This design was run with modified .lib files in place of the original ASAP7 PDK's. Gate delays, capacitances and power were changed (see the excerpt below), so these are not the results of the original ASAP7. The PDK's .lef, .gds and wire RC files are unchanged.

[config.mk]
export PLATFORM = asap7
export DESIGN_NAME = hazard_ctrl_unit
export DESIGN_NICKNAME = d
export VERILOG_FILES = /design/src/rtl/hazard_ctrl_unit.sv
export SDC_FILE = /design/constraint.sdc
export NUM_CORES = 1
export LEC_CHECK = 0
export BUFFER_PORTS_ARGS = -buffer_cell BUFx4_ASAP7_75t_R
export CORE_MARGIN = 1
export CORE_UTILIZATION = 35
export CORNER = WC
export CTS_BUF_LIST = BUFx2_ASAP7_75t_R
export DETAILED_ROUTE_END_ITERATION = 8
export SLEW_MARGIN = 20
export SYNTH_ARGS = -nofsm -noshare
export SYNTH_HDL_FRONTEND = slang
export SYNTH_SLANG_ARGS = --single-unit
export WC_NLDM_LIB_FILES = /design/modified/asap7sc7p5t_AO_RVT_SS_nldm_211120.lib /design/modified/asap7sc7p5t_INVBUF_RVT_SS_nldm_220122.lib /design/modified/asap7sc7p5t_OA_RVT_SS_nldm_211120.lib /design/modified/asap7sc7p5t_SIMPLE_RVT_SS_nldm_211120.lib /design/modified/asap7sc7p5t_SEQ_RVT_SS_nldm_220123.lib
[constraint.sdc]
# times in ps, capacitances in fF
create_clock -name clk -period 660 [get_ports clk]
set_clock_uncertainty 20 [all_clocks]
set_input_delay 132 -clock clk [delete_from_list [all_inputs] [get_ports clk]]
set_output_delay 132 -clock clk [all_outputs]
set_load 5 [all_outputs]
[src/rtl/hazard_ctrl_unit.sv]
// hazard_ctrl_unit
//
// Hazard controller for the 5-stage pipeline. It combines:
//   - EX-stage operand forwarding for N_SRC source operands (MEM wins over WB),
//   - load-use stall insertion lasting LU_STALL cycles,
//   - flushing of the younger stages when a taken branch or jump resolves in MEM,
//   - a full pipeline freeze while the data memory is busy,
//   - saturating counters for stall, flush and memory-wait cycles.
//
// Ports:
//   clk, arst             clock, asynchronous active-high reset
//   enable                global run enable; when low the pipeline is frozen
//   src_ID, src_used_ID   ID-stage source addresses and "operand is read" flags
//   src_EX                EX-stage source addresses (forwarding compare)
//   waddr_EX, mem_read_EX EX destination and "EX is a load"
//   waddr_MEM, reg_write_MEM, waddr_WB, reg_write_WB
//                         destinations and write flags of MEM and WB
//   redirect_MEM          taken branch/jump resolved in MEM
//   mem_busy              data memory not ready
//   fwd_sel               per source, 2 bits: 00 regfile, 01 MEM alu_out, 10 WB wdata
//   pc_en, *_en           PC and pipeline-register enables
//   *_flush               load a bubble into the register on the next edge
//   stall_cnt, flush_cnt, wait_cnt  saturating event counters
module hazard_ctrl_unit #(
    parameter int REG_ADDR_W = 5,
    parameter int N_SRC      = 2,
    parameter int LU_STALL   = 1,
    parameter int CNT_W      = 16
) (
    input  logic                          clk,
    input  logic                          arst,
    input  logic                          enable,
    input  logic [N_SRC*REG_ADDR_W-1:0]   src_ID,
    input  logic [N_SRC-1:0]              src_used_ID,
    input  logic [N_SRC*REG_ADDR_W-1:0]   src_EX,
    input  logic [REG_ADDR_W-1:0]         waddr_EX,
    input  logic                          mem_read_EX,
    input  logic [REG_ADDR_W-1:0]         waddr_MEM,
    input  logic                          reg_write_MEM,
    input  logic [REG_ADDR_W-1:0]         waddr_WB,
    input  logic                          reg_write_WB,
    input  logic                          redirect_MEM,
    input  logic                          mem_busy,
    output logic [2*N_SRC-1:0]            fwd_sel,
    output logic                          pc_en,
    output logic                          if_id_en,
    output logic                          id_ex_en,
    output logic                          ex_mem_en,
    output logic                          mem_wb_en,
    output logic                          if_id_flush,
    output logic                          id_ex_flush,
    output logic                          ex_mem_flush,
    output logic [CNT_W-1:0]              stall_cnt,
    output logic [CNT_W-1:0]              flush_cnt,
    output logic [CNT_W-1:0]              wait_cnt
);

    typedef enum logic {
        RUN    = 1'b0,
        LSTALL = 1'b1
    } state_t;

    // Remaining stall cycles loaded when a multi-cycle load-use stall starts;
    // the first stall cycle is spent in RUN, so only LU_STALL-1 remain.
    localparam logic [3:0] LU_REM = 4'(LU_STALL - 1);

    state_t     state;
    state_t     state_next;
    logic [3:0] rem;
    logic [3:0] rem_next;
    logic       lu;
    logic       stall_now;
    logic       stall_ev;
    logic       flush_ev;
    logic       wait_ev;

    // Forwarding select; held at zero during reset so nothing downstream
    // picks a bypass path from uninitialised pipeline registers.
    always_comb begin
        fwd_sel = '0;
        if (!arst) begin
            for (int i = 0; i < N_SRC; i++) begin
                if (reg_write_MEM && (waddr_MEM != '0) &&
                    (waddr_MEM == src_EX[i*REG_ADDR_W +: REG_ADDR_W])) begin
                    fwd_sel[2*i +: 2] = 2'b01;
                end else if (reg_write_WB && (waddr_WB != '0) &&
                             (waddr_WB == src_EX[i*REG_ADDR_W +: REG_ADDR_W])) begin
                    fwd_sel[2*i +: 2] = 2'b10;
                end
            end
        end
    end

    // Load-use: the load in EX produces its value too late for an ID
    // instruction that actually reads the same register. $0 never hazards.
    always_comb begin
        lu = 1'b0;
        if (mem_read_EX && (waddr_EX != '0)) begin
            for (int i = 0; i < N_SRC; i++) begin
                if (src_used_ID[i] &&
                    (src_ID[i*REG_ADDR_W +: REG_ADDR_W] == waddr_EX)) begin
                    lu = 1'b1;
                end
            end
        end
    end

    assign stall_now = (state == LSTALL) || lu;

    // State register and saturating counters.
    always_ff @(posedge clk or posedge arst) begin
        if (arst) begin
            state     <= RUN;
            rem       <= '0;
            stall_cnt <= '0;
            flush_cnt <= '0;
            wait_cnt  <= '0;
        end else begin
            state <= state_next;
            rem   <= rem_next;
            if (stall_ev && (stall_cnt != '1)) begin
                stall_cnt <= stall_cnt + CNT_W'(1);
            end
            if (flush_ev && (flush_cnt != '1)) begin
                flush_cnt <= flush_cnt + CNT_W'(1);
            end
            if (wait_ev && (wait_cnt != '1)) begin
                wait_cnt <= wait_cnt + CNT_W'(1);
            end
        end
    end

    // Next-state and event decode, in priority order:
    // enable low > mem_busy > redirect > load-use / LSTALL > normal.
    // A redirect squashes the stalled instruction, so a pending stall is dropped.
    always_comb begin
        state_next = state;
        rem_next   = rem;
        stall_ev   = 1'b0;
        flush_ev   = 1'b0;
        wait_ev    = 1'b0;
        if (!enable) begin
            state_next = state;
        end else if (mem_busy) begin
            wait_ev = 1'b1;
        end else if (redirect_MEM) begin
            flush_ev   = 1'b1;
            state_next = RUN;
            rem_next   = '0;
        end else if (state == LSTALL) begin
            stall_ev = 1'b1;
            rem_next = rem - 4'd1;
            if (rem_next == 4'd0) begin
                state_next = RUN;
            end
        end else if (lu) begin
            stall_ev = 1'b1;
            if (LU_STALL > 1) begin
                state_next = LSTALL;
                rem_next   = LU_REM;
            end
        end
    end

    // Enables and flushes follow the same priority. A stall holds PC and
    // IF/ID and bubbles ID/EX so the load can advance to MEM.
    always_comb begin
        pc_en        = 1'b0;
        if_id_en     = 1'b0;
        id_ex_en     = 1'b0;
        ex_mem_en    = 1'b0;
        mem_wb_en    = 1'b0;
        if_id_flush  = 1'b0;
        id_ex_flush  = 1'b0;
        ex_mem_flush = 1'b0;
        if (!arst && enable && !mem_busy) begin
            id_ex_en  = 1'b1;
            ex_mem_en = 1'b1;
            mem_wb_en = 1'b1;
            if (redirect_MEM) begin
                pc_en        = 1'b1;
                if_id_en     = 1'b1;
                if_id_flush  = 1'b1;
                id_ex_flush  = 1'b1;
                ex_mem_flush = 1'b1;
            end else if (stall_now) begin
                id_ex_flush = 1'b1;
            end else begin
                pc_en    = 1'b1;
                if_id_en = 1'b1;
            end
        end
    end

endmodule

[asap7_excerpts/config.mk]
# Excerpt of asap7/config.mk
# A value set with ?= is a default, which the design's own settings replace.
export DONT_USE_CELLS          = *x1p*_ASAP7* *xp*_ASAP7*
export DONT_USE_CELLS          += SDF* ICG*
export PLACE_DENSITY ?= 0.60
export MIN_ROUTING_LAYER       ?= M2
export MIN_CLK_ROUTING_LAYER   ?= M4
export MAX_ROUTING_LAYER       ?= M7
[asap7_excerpts/tech.lef]
# Excerpt of asap7/lef/asap7_tech_1x_201209.lef
LAYER M2
  TYPE ROUTING ;
  DIRECTION HORIZONTAL ;
  WIDTH 0.018 ;
  PITCH 0.045 0.036 ;
END M2
LAYER M3
  TYPE ROUTING ;
  DIRECTION VERTICAL ;
  PITCH 0.036 ;
  WIDTH 0.018 ;
END M3
LAYER M4
  TYPE ROUTING ;
  DIRECTION HORIZONTAL ;
  PITCH 0.048 ;
  WIDTH 0.024 ;
END M4
LAYER M5
  TYPE ROUTING ;
  DIRECTION VERTICAL ;
  PITCH 0.048 ;
  WIDTH 0.024 ;
END M5
LAYER M6
  TYPE ROUTING ;
  DIRECTION HORIZONTAL ;
  PITCH 0.064 ;
  WIDTH 0.032 ;
END M6
LAYER M7
  TYPE ROUTING ;
  DIRECTION VERTICAL ;
  PITCH 0.064 ;
  WIDTH 0.032 ;
  TYPE ROUTING ;
  DIRECTION VERTICAL ;
END M7
# Excerpt of asap7/lef/asap7sc7p5t_28_R_1x_220121a.lef
SITE asap7sc7p5t
  CLASS CORE ;
  SIZE 0.054 BY 0.270 ;
END asap7sc7p5t
[asap7_excerpts/setRC.tcl]
# Excerpt of asap7/setRC.tcl
# kohm/um and fF/um, for estimates until the routed wires are extracted.
set_layer_rc -layer M2 -resistance 4.62311E-02 -capacitance 1.84542E-01
set_layer_rc -layer M3 -resistance 3.63251E-02 -capacitance 1.53955E-01
set_layer_rc -layer M4 -resistance 2.03083E-02 -capacitance 1.89434E-01
set_layer_rc -layer M5 -resistance 1.93005E-02 -capacitance 1.71593E-01
set_layer_rc -layer M6 -resistance 1.18619E-02 -capacitance 1.76146E-01
set_layer_rc -layer M7 -resistance 1.25311E-02 -capacitance 1.47030E-01
set_wire_rc -signal -resistance 3.23151E-02 -capacitance 1.73323E-01
set_wire_rc -clock -resistance 5.13971E-02 -capacitance 1.44549E-01
[asap7_excerpts/modified/cells.lib]
/* Modified .lib (not the original ASAP7 values) */
/* An excerpt, not the whole library; the values are the modified ones that the flow read. Cells:
   for some kinds of gate, the type with the most total area after synthesis. It also covers part of
   the worst setup path after layout. Delay tables are given for some arcs of that path, cut to the
   rows and columns near its slews and loads. Where several tables fit an arc's edges, the slowest
   sets its delay; tables that set no delay on this path are left out. Further tables are examples,
   with their first few index points only. Units and nominal conditions, the same in each file, are
   given once. Other cells, attributes and tables are omitted. */
/* /design/modified/asap7sc7p5t_AO_RVT_SS_nldm_211120.lib (modified) */
library (asap7sc7p5t_AO_RVT_SS_nldm_211120) {
  delay_model : table_lookup;
  capacitive_load_unit (1,ff);
  leakage_power_unit : "1pW";
  time_unit : "1ps";
  voltage_unit : "1V";
  nom_voltage : 0.63;
  lu_table_template (delay_template_7x7_x1) {
    variable_1 : input_net_transition;
    variable_2 : total_output_net_capacitance;
  }
  cell (AO21x1_ASAP7_75t_R) {
    area : 0.08748;
    leakage_power () {
      value : 2409.31;
    }
    pin (Y) {
      direction : output;
      function : "(A1 * A2) + (B)";
      max_capacitance : 46.08;
    }
    pin (A1) {
      direction : input;
      capacitance : 0.524796;
    }
    pin (A2) {
      direction : input;
      capacitance : 0.538817;
    }
    pin (B) {
      direction : input;
      capacitance : 0.539724;
    }
  }
  cell (AO21x2_ASAP7_75t_R) {
    area : 0.10206;
    pin (Y) {
      direction : output;
      function : "(A1 * A2) + (B)";
      max_capacitance : 92.16;
      timing () {
        related_pin : "A1";
        timing_sense : positive_unate;
        timing_type : combinational;
        cell_rise (delay_template_7x7_x1) {
          index_1 ("10, 20, 40");
          index_2 ("11.52, 23.04, 46.08");
          values ( \
            "55.5293, 87.0647, 149.847", \
            "57.6607, 89.1922, 151.957", \
            "61.7815, 93.3198, 156.109" \
          );
        }
      }
    }
    pin (A1) {
      direction : input;
      capacitance : 0.525252;
    }
    pin (A2) {
      direction : input;
      capacitance : 0.54028;
    }
    pin (B) {
      direction : input;
      capacitance : 0.540894;
    }
  }
  cell (AO32x1_ASAP7_75t_R) {
    area : 0.11664;
    pin (Y) {
      direction : output;
      function : "(A1 * A2 * A3) + (B1 * B2)";
      max_capacitance : 46.08;
      timing () {
        related_pin : "B1";
        timing_sense : positive_unate;
        timing_type : combinational;
        when : "(A1 * A2 * !A3 * B2)";
        cell_rise (delay_template_7x7_x1) {
          index_1 ("20, 40");
          index_2 ("0.72, 1.44, 2.88");
          values ( \
            "32.0572, 37.2552, 46.1445", \
            "37.4973, 42.6886, 51.578" \
          );
        }
      }
    }
    pin (A1) {
      direction : input;
      capacitance : 0.476318;
    }
    pin (A2) {
      direction : input;
      capacitance : 0.390511;
    }
    pin (A3) {
      direction : input;
      capacitance : 0.439777;
    }
    pin (B1) {
      direction : input;
      capacitance : 0.4237;
    }
    pin (B2) {
      direction : input;
      capacitance : 0.380556;
    }
  }
}
/* /design/modified/asap7sc7p5t_INVBUF_RVT_SS_nldm_220122.lib (modified) */
library (asap7sc7p5t_INVBUF_RVT_SS_nldm_211120) {
  lu_table_template (delay_template_7x7_x1) {
    variable_1 : input_net_transition;
    variable_2 : total_output_net_capacitance;
  }
  power_lut_template (power_template_7x7_x1) {
    variable_1 : input_transition_time;
    variable_2 : total_output_net_capacitance;
  }
  cell (BUFx2_ASAP7_75t_R) {
    area : 0.0729;
    leakage_power () {
      value : 2942;
    }
    pin (Y) {
      direction : output;
      function : "A";
      max_capacitance : 92.16;
    }
    pin (A) {
      direction : input;
      capacitance : 0.673645;
    }
  }
  cell (BUFx4_ASAP7_75t_R) {
    area : 0.10206;
    pin (Y) {
      direction : output;
      function : "A";
      max_capacitance : 184.32;
      timing () {
        related_pin : "A";
        timing_sense : positive_unate;
        timing_type : combinational;
        cell_fall (delay_template_7x7_x1) {
          index_1 ("5, 10, 20, 40");
          index_2 ("2.88, 5.76");
          values ( \
            "23.0573, 26.2776", \
            "23.9826, 27.2014", \
            "26.0121, 29.2368", \
            "30.3428, 33.5333" \
          );
        }
      }
    }
    pin (A) {
      direction : input;
      capacitance : 0.680142;
    }
  }
  cell (INVx1_ASAP7_75t_R) {
    area : 0.04374;
    leakage_power () {
      value : 678.872;
    }
    pin (Y) {
      direction : output;
      function : "!A";
      max_capacitance : 46.08;
      timing () {
        related_pin : "A";
        timing_sense : negative_unate;
        timing_type : combinational;
        cell_rise (delay_template_7x7_x1) {
          index_1 ("5, 10, 20");
          index_2 ("0.72, 1.44");
          values ( \
            "6.45842, 9.50515", \
            "7.60858, 10.6763", \
            "9.8865, 13.0187" \
          );
        }
      }
      internal_power () {
        related_pin : "A";
        rise_power (power_template_7x7_x1) {
          index_1 ("5, 10");
          index_2 ("0.72, 1.44, 2.88");
          values ( \
            "0.132312, 0.134355, 0.135807", \
            "0.12853, 0.131441, 0.133153" \
          );
        }
      }
    }
    pin (A) {
      direction : input;
      capacitance : 0.61928;
    }
  }
}
/* /design/modified/asap7sc7p5t_OA_RVT_SS_nldm_211120.lib (modified) */
library (asap7sc7p5t_OA_RVT_SS_nldm_211120) {
  lu_table_template (delay_template_7x7_x1) {
    variable_1 : input_net_transition;
    variable_2 : total_output_net_capacitance;
  }
  cell (OAI21x1_ASAP7_75t_R) {
    area : 0.11664;
    leakage_power () {
      value : 3092.92;
    }
    pin (Y) {
      direction : output;
      function : "(!A1 * !A2) + (!B)";
      max_capacitance : 46.08;
      timing () {
        related_pin : "A1";
        timing_sense : negative_unate;
        timing_type : combinational;
        cell_rise (delay_template_7x7_x1) {
          index_1 ("5, 10, 20");
          index_2 ("0.72, 1.44");
          values ( \
            "14.5076, 18.9968", \
            "15.862, 20.3298", \
            "18.7665, 23.2455" \
          );
        }
      }
    }
    pin (A1) {
      direction : input;
      capacitance : 1.21332;
    }
    pin (A2) {
      direction : input;
      capacitance : 1.03175;
    }
    pin (B) {
      direction : input;
      capacitance : 1.37772;
    }
  }
}
/* /design/modified/asap7sc7p5t_SIMPLE_RVT_SS_nldm_211120.lib (modified) */
library (asap7sc7p5t_SIMPLE_RVT_SS_nldm_211120) {
  lu_table_template (delay_template_7x7_x1) {
    variable_1 : input_net_transition;
    variable_2 : total_output_net_capacitance;
  }
  power_lut_template (power_template_7x7_x1) {
    variable_1 : input_transition_time;
    variable_2 : total_output_net_capacitance;
  }
  cell (AND4x1_ASAP7_75t_R) {
    area : 0.10206;
    leakage_power () {
      value : 1507.91;
    }
    pin (Y) {
      direction : output;
      function : "(A * B * C * D)";
      max_capacitance : 46.08;
      timing () {
        related_pin : "D";
        timing_sense : positive_unate;
        timing_type : combinational;
        cell_rise (delay_template_7x7_x1) {
          index_1 ("5, 10, 20, 40");
          index_2 ("0.72, 1.44, 2.88");
          values ( \
            "44.2592, 50.905, 62.131", \
            "45.4162, 52.0475, 63.2769", \
            "47.3567, 54.0054, 65.2091", \
            "50.7867, 57.4005, 68.5703" \
          );
        }
      }
    }
    pin (A) {
      direction : input;
      capacitance : 0.613898;
    }
    pin (B) {
      direction : input;
      capacitance : 0.567145;
    }
    pin (C) {
      direction : input;
      capacitance : 0.563113;
    }
    pin (D) {
      direction : input;
      capacitance : 0.584394;
    }
  }
  cell (NAND2x1_ASAP7_75t_R) {
    area : 0.08748;
    leakage_power () {
      value : 1825.62;
    }
    pin (Y) {
      direction : output;
      function : "(!A) + (!B)";
      max_capacitance : 46.08;
      timing () {
        related_pin : "B";
        timing_sense : negative_unate;
        timing_type : combinational;
        cell_fall (delay_template_7x7_x1) {
          index_1 ("80, 160");
          index_2 ("0.72, 1.44");
          values ( \
            "15.7904, 20.6282", \
            "19.861, 26.6223" \
          );
        }
      }
    }
    pin (A) {
      direction : input;
      capacitance : 1.03589;
    }
    pin (B) {
      direction : input;
      capacitance : 1.03538;
    }
  }
  cell (NOR2x1_ASAP7_75t_R) {
    area : 0.08748;
    leakage_power () {
      value : 1866.49;
    }
    pin (Y) {
      direction : output;
      function : "(!A * !B)";
      max_capacitance : 46.08;
      timing () {
        related_pin : "A";
        timing_sense : negative_unate;
        timing_type : combinational;
        cell_rise (delay_template_7x7_x1) {
          index_1 ("5, 10, 20");
          index_2 ("0.72, 1.44");
          values ( \
            "11.2952, 15.0618", \
            "12.6172, 16.4117", \
            "14.9058, 18.7287" \
          );
        }
      }
    }
    pin (A) {
      direction : input;
      capacitance : 1.08124;
    }
    pin (B) {
      direction : input;
      capacitance : 1.099;
    }
  }
  cell (OR3x1_ASAP7_75t_R) {
    area : 0.08748;
    leakage_power () {
      value : 1874.71;
    }
    pin (Y) {
      direction : output;
      function : "(A) + (B) + (C)";
      max_capacitance : 46.08;
      timing () {
        related_pin : "A";
        timing_sense : positive_unate;
        timing_type : combinational;
        cell_rise (delay_template_7x7_x1) {
          index_1 ("5, 10");
          index_2 ("0.72, 1.44, 2.88");
          values ( \
            "14.2456, 17.8545, 24.7699", \
            "15.537, 19.1637, 26.1117" \
          );
        }
      }
    }
    pin (A) {
      direction : input;
      capacitance : 0.61508;
    }
    pin (B) {
      direction : input;
      capacitance : 0.572211;
    }
    pin (C) {
      direction : input;
      capacitance : 0.572795;
    }
  }
  cell (TIEHIx1_ASAP7_75t_R) {
    area : 0.04374;
    leakage_power () {
      value : 1.01567;
    }
    pin (H) {
      direction : output;
      function : "1";
    }
  }
  cell (XNOR2x2_ASAP7_75t_R) {
    area : 0.16038;
    leakage_power () {
      value : 3607.96;
    }
    pin (Y) {
      direction : output;
      function : "(A * B) + (!A * !B)";
      max_capacitance : 92.16;
      timing () {
        related_pin : "A";
        timing_sense : negative_unate;
        timing_type : combinational;
        when : "!B";
        cell_rise (delay_template_7x7_x1) {
          index_1 ("10, 20, 40");
          index_2 ("1.44, 2.88");
          values ( \
            "34.544, 38.5785", \
            "36.47, 40.5116", \
            "39.9739, 44.0132" \
          );
        }
      }
      internal_power () {
        related_pin : "B";
        when : "!A";
        rise_power (power_template_7x7_x1) {
          index_1 ("5, 10, 20");
          index_2 ("1.44, 2.88");
          values ( \
            "0.292247, 0.296417", \
            "0.289573, 0.293655", \
            "0.286935, 0.291041" \
          );
        }
      }
    }
    pin (A) {
      direction : input;
      capacitance : 1.08263;
    }
    pin (B) {
      direction : input;
      capacitance : 1.03055;
    }
  }
}
/* /design/modified/asap7sc7p5t_SEQ_RVT_SS_nldm_220123.lib (modified) */
library (asap7sc7p5t_SEQ_RVT_SS_nldm_220123) {
  lu_table_template (delay_template_7x7) {
    variable_1 : input_net_transition;
    variable_2 : total_output_net_capacitance;
  }
  power_lut_template (passive_power_template_7x1) {
    variable_1 : input_transition_time;
  }
  cell (DFFASRHQNx1_ASAP7_75t_R) {
    area : 0.37908;
    leakage_power () {
      value : 5325.84;
    }
    pin (QN) {
      direction : output;
      function : "IQN";
      max_capacitance : 46.08;
      timing () {
        related_pin : "CLK";
        timing_sense : non_unate;
        timing_type : rising_edge;
        cell_rise (delay_template_7x7) {
          index_1 ("5, 10");
          index_2 ("0.72, 1.44, 2.88");
          values ( \
            "69.3782, 76.8585, 89.2624", \
            "71.0729, 78.5667, 90.967" \
          );
        }
      }
    }
    pin (CLK) {
      direction : input;
      capacitance : 0.429642;
      internal_power () {
        when : "(!D * !RESETN * !SETN * !QN)";
        rise_power (passive_power_template_7x1) {
          index_1 ("5, 10");
          values ( \
            "0.250476, 0.248621" \
          );
        }
      }
    }
    pin (D) {
      direction : input;
      capacitance : 0.522533;
    }
    pin (RESETN) {
      direction : input;
      capacitance : 0.696985;
    }
    pin (SETN) {
      direction : input;
      capacitance : 1.01615;
    }
    ff (IQN,IQNN) {
      clear : "!SETN";
      clocked_on : "CLK";
      next_state : "!D";
      preset : "!RESETN";
    }
  }
}
(results with the modified .lib)
## Word level (Yosys, flattened, before mapping)

Cells that the tools add are included.

- Input port bits: 45
- Output and inout bits: 60
- Word-level logic and storage cells: 74
- Bits in registers: 53

- Reductions and logical operators: 24
- Equality and inequality tests: 9
- Bitwise logic cells: 1
- Muxes and demuxes: 31
- Add/subtract/negate cells: 4

Operators by type and width:

| kind | number |
|---|---|
| adder 16 x 1 -> 16 bit, second input constant | 3 |
| != test 16 bit, second input constant | 3 |
| equality test 5 bit | 6 |
| 2-to-1 mux 1 bit | 24 |
| nonzero test 5 bit | 3 |
| logical AND 1 bit | 14 |
| 2-to-1 mux 4 bit | 3 |
| 2-to-1 mux 2 bit | 4 |
| zero test 4 bit | 1 |
| subtractor 4 x 1 -> 4 bit, second input constant | 1 |
| AND reduction 3 bit | 1 |
| zero test 1 bit | 2 |
| AND reduction 2 bit | 1 |
| nonzero test 2 bit | 1 |
| logical OR 1 bit | 1 |
| NOT 1 bit | 1 |

## Logic depth before layout (Yosys ltp)

- Word-level depth: 11
- Mapped depth: 9
- Gate-level depth less buffers: 6

## Worst setup path after synthesis

Ideal clock, no wire load.

- Path type: input to output
- From: in arst
- To: out fwd_sel[1]
- Data required time: 508.0 ps
- Arrival: 513.6 ps
- Cell stages on the path: 4
- Setup slack: -5.6 ps
- Buffers on the path: 0
- Path through: INVx1 AND3x1 AND4x1 AND4x1

- Longest elaborated chain between the ends: 1

Ends and longest elaborated chain:

| item | line | RTL |
|---|---|---|
| start, declared | 31 | `input logic arst,` |
| 2-to-1 mux 4 bit | 81 | `if (!arst) begin` |
| end, declared | 44 | `output logic [2*N_SRC-1:0] fwd_sel,` |

No other way between the ends.

## Worst setup path in the final report

- From: in waddr_EX[4]
- To: out pc_en

- Longest elaborated chain between the ends: 9
- Elaborated cells between the ends (all ways): 13
- Classes of those cells: eq/ne (2); mux (6); reduce/logical (5)

Ends and longest elaborated chain:

| item | line | RTL |
|---|---|---|
| start, declared | 36 | `input logic [REG_ADDR_W-1:0] waddr_EX,` |
| equality test 5 bit | 101 | `(src_ID[i*REG_ADDR_W +: REG_ADDR_W] == waddr_EX)) begin` |
| logical AND 1 bit | 100 | `if (src_used_ID[i] &&` |
| 2-to-1 mux 1 bit (2 in series) | 100 |  |
| 2-to-1 mux 1 bit (*) | 98 | `if (mem_read_EX && (waddr_EX != '0)) begin` |
| logical OR 1 bit (*) | 108 | `assign stall_now = (state == LSTALL) \|\| lu;` |
| 2-to-1 mux 1 bit (*) | 186 | `end else if (stall_now) begin` |
| 2-to-1 mux 1 bit (*) | 180 | `if (redirect_MEM) begin` |
| 2-to-1 mux 1 bit (*) | 176 | `if (!arst && enable && !mem_busy) begin` |
| end, declared | 45 | `output logic pc_en,` |

Every way passes the cells marked *; elsewhere a longest branch is shown, timed or not.

## The excerpt's cells in the synthesized netlist

Cells by type:

| library cell | number | area of all instances (um2) |
|---|---|---|
| DFFASRHQNx1 | 53 | 20.091 |
| XNOR2x2 | 42 | 6.736 |
| INVx1 | 60 | 2.624 |
| OR3x1 | 20 | 1.750 |
| AND4x1 | 14 | 1.429 |
| OAI21x1 | 7 | 0.816 |
| NOR2x1 | 9 | 0.787 |
| NAND2x1 | 6 | 0.525 |
| BUFx2 | 6 | 0.437 |
| AO21x1 | 4 | 0.350 |
| AO32x1 | 1 | 0.117 |
| AO21x2 | 1 | 0.102 |
| TIEHIx1 | 1 | 0.044 |
| other types (18) | 101 | 12.145 |
| total | 325 | 47.954 |

## Cell delays on the worst setup path of the routed design

Extracted parasitics: loads include the wires, and delays are computed at the effective capacitance, not at the whole load.

- Path type: input to output
- Input arrival: 132.0 ps

Arc by arc:

| library cell | arc | edge in and out | wire delay to the input (ps) | input transition (ps) | fanout | load capacitance (fF) | cell delay (ps) |
|---|---|---|---|---|---|---|---|
| BUFx4 | A->Y | fall->fall | 0.0 | 0.2 | 3 | 3.09 | 22.3 |
| XNOR2x2 | A->Y | fall->rise | 0.3 | 12.2 | 1 | 0.63 | 32.7 |
| AND4x1 | D->Y | rise->rise | 0.0 | 10.8 | 1 | 0.64 | 44.8 |
| AO32x1 | B1->Y | rise->rise | 0.1 | 21.8 | 2 | 1.33 | 36.9 |
| AO21x2 | A1->Y | rise->rise | 0.1 | 25.1 | 18 | 13.75 | 63.2 |
| NAND2x1 | B->Y | rise->fall | 0.3 | 93.8 | 1 | 0.57 | 15.4 |
| AND2x2 | A->Y | fall->fall | 0.0 | 18.3 | 2 | 1.65 | 35.6 |
| BUFx4 | A->Y | fall->fall | 0.1 | 17.6 | 1 | 5.22 | 27.9 |

- Arrival: 412.5 ps
- Data required time: 508.0 ps
- Setup slack: 95.5 ps

(results with the modified .lib)
==> results.py <==
metrics = {
    "status": {
        "status": "finished clean",
    },
    "yosys": {
        "synth_xor_xnor_area_share_pct": 22.8,
        "yosys.area_share.simple_pct": 22.6,
        "yosysWarnings": 1,
        "synthCells": 325,
        "synth_ff_type": "DFFASRHQNx1",
        "synth_comb_area_leader": "XOR/XNOR gates",
        "synth_fa_ha_area_share_pct": 0,
        "synth_top_area_share_pct": 41.9,
        "ys_ff_latch": 53,
        "synth.avg_cell_area_um2": 0.148,
        "synth_cell_types": 31,
        "yosysSeqAreaShare_pct": 41.9,
        "async_flop_share_pct": 100,
        "synth_compound_area_share_pct": 4.65,
        "synth_area_leaders": "DFFASRHQNx1, XNOR2x2, INVx1, XNOR2x1, XOR2x2",
        "synth_area_um2": 48.0,
        "synth_top_area_cell": "DFFASRHQNx1",
        "synth_most_common_cell": "INVx1",
        "synth_common_cells": "INVx1, DFFASRHQNx1, XNOR2x2",
    },
    "clock_network": {
        "cts_buffers": 5,
        "clk_pin_slew_ps": 44,
        "holdBufCountCts": 0,
        "ctsRootBufferMaster": "BUFx2",
        "clock-sinks": 53,
        "cts_setup_buffers": 0,
        "cts_tree": "built",
        "htreeDepth": 2,
        "clkLatencyLatePin_ps": 53,
        "cts_resized": 0,
        "cts.path.max_buffers": 2,
    },
    "floorplan": {
        "core_region_area_um2": 135,
        "die_y_um": 13.7,
        "io_pins": 105,
        "die_area_um2": 188,
        "num_rows": 43,
        "die_w_um": 13.7,
        "start_util_pct": 35.4,
    },
    "timing": {
        "final_hold_viol_count": 0,
        "holdWs_ps": 55.6,
        "drv_slew": 0,
        "fin_ws_ps": 95.5,
        "tightest_slew_ps": 205,
        "max_slew_margin_pct": 36.0,
        "rsz0062_at_grt": "no",
        "post-route-period-util_pct": 85.5,
        "tns_ps": 0,
        "finalCriticalPeriod_ps": 564,
        "fmax_mhz": 1770,
        "setup-violations-final": 0,
    },
    "cells_and_area": {
        "final_nets": 524,
        "diodes": 0,
        "nFillCells": 725,
        "regArea_um2": 20.1,
        "design_area_um2": 62.9,
        "multi_input_area_um2": 24.0,
        "layout-drive-gt1-share_pct": 41.3,
        "area_growth_pct": 31.3,
    },
    "grt": {
        "grt.total_usage_pct": 6.30,
        "grt_pass1_wl_um": 1570,
        "gr-total-overflow": 0,
        "grt_pass1_vias": 3339,
        "grt_max_degree": 29,
    },
    "power_and_ir_drop": {
        "intPower_uw": 178,
        "combPwrFrac_pct": 44.9,
        "pwr-share-clk_pct": 11.1,
        "swShare_pct": 40.0,
        "netSwitchingPower_uw": 119,
        "p_leak_uw": 0.926,
        "power_density_mw_per_mm2": 4730,
        "ir_drop_uv": 1690,
        "power.share.sequential_pct": 44.0,
    },
    "route": {
        "wl_m4_um": 89,
        "detail-route-antenna-nets": 0,
        "wl_um": 947,
        "dr_wl_m3_um": 449,
        "wl_per_cell_um": 1.67,
        "vias": 3382,
        "drc": 0,
        "drt-m2-wl_um": 354,
        "drt_iter0_markers": 40,
        "viasPerCell": 5.98,
        "dr.max_layer_used": "M5",
        "dr.pass1.iters": 3,
    },
    "worst_setup_path": {
        "cp-end-kind": "output port",
        "worstSetupStartpointType": "input pin",
        "crit_fanout": 18,
        "critPathKind": "in2out",
        "cp_data_required_time_ps": 508,
        "cp.arrival_ps": 412,
    },
    "place": {
        "gp_congestion": 0.539,
        "place_ws_ps": 96.1,
        "hpwl_um": 770,
        "post_dp_cell_area_um2": 62.3,
        "portBuffers": 104,
    },
    "hold_path": {
        "hold_class": "reg2reg",
    },
    "flow_run": {
        "maxCapViolations": 0,
    },
}
power groups by stage:
stage	Clock [uW]	Sequential (uW)	Combinational, uW
2_1_floorplan	0	130	91.6
3_3_place_gp	0	133	134
3_5_place_dp	0	133	135
4_1_cts	34.2	131	135
5_1_grt	36.3	133	140
6_report	33.1	131	134
worst max-delay path: stages:
cell and delay (ps):
BUFx4 22, XNOR2x2 33, AND4x1 45, AO32x1 37, AO21x2 63, NAND2x1 15, AND2x2 36, BUFx4 28
flip-flops by register name, indices dropped and copies added (netlist names):
name,count
flush_cnt,16
stall_cnt,16
wait_cnt,16
rem,4
state,1
cell type report:
type	count	area share, %
tie cells	53	3.68
inverters	60	4.19
clock buffers	6	0.695
repair buffers	106	17.1
clock inverters	2	0.255
multi-input cells	200	38.2
well taps	86	3.98
flip-flops and latches	53	31.9
cell usage in the layout, fill, tap and decap left out, types with 8 or more instances in the layout:
| cell type | Yosys | final |
|---|---|---|
| XNOR2x1 | 14 | 14 |
| OR3x1 | 20 | 20 |
| NOR2x1 | 9 | 9 |
| AND2x2 | 16 | 16 |
| BUFx2 | 6 | 8 |
| INVx1 | 60 | 59 |
| XOR2x2 | 11 | 11 |
| DFFASRHQNx1 | 53 | 53 |
| OR4x1 | 17 | 17 |
| OR5x1 | 8 | 8 |
| AND4x1 | 14 | 14 |
| TIEHIx1 | 1 | 53 |
| XNOR2x2 | 42 | 42 |
| BUFx4 | 0 | 104 |
path summary, 6_finish.rpt:
check                                    from            end  slack (ps)  cells after the start
worst max-delay path              waddr_EX[4]          pc_en          96                      8
worst min-delay path            flush_cnt[15]  flush_cnt[15]          56                      1
worst max register to register    wait_cnt[1]    wait_cnt[7]         176                      6
worst min register to register  flush_cnt[15]  flush_cnt[15]          56                      1
max in group asynchronous                arst   flush_cnt[1]         485                      3
min in group asynchronous                arst   stall_cnt[9]          91                      3
per-stage QoR:
stage                     instances  total power (uW)  util (%)
after floorplan                 377               221         -
after global placement          558               267      46.0
final                           566               298      46.5
after CTS                       566               300      46.5
after detailed placement        558               268      46.0
after global routing            566               309      46.5
logic make-up (layout without fill, tap and decap cells):
group,after synthesis,count (layout)
buf+inv,71,174
compound gates,21,21
simple gates,112,112
flops,53,53
other cells,1,53
xor+xnor,67,67
metal layers:
metal  track usage (%)  vias up
M1                   -     1303
M2                13.2     1822
M6                   0        0
M3                12.1      186
M5                2.54        0
M7                   0        -
M4                3.10       71
Note: power is estimated with default switching activity, not from simulation.
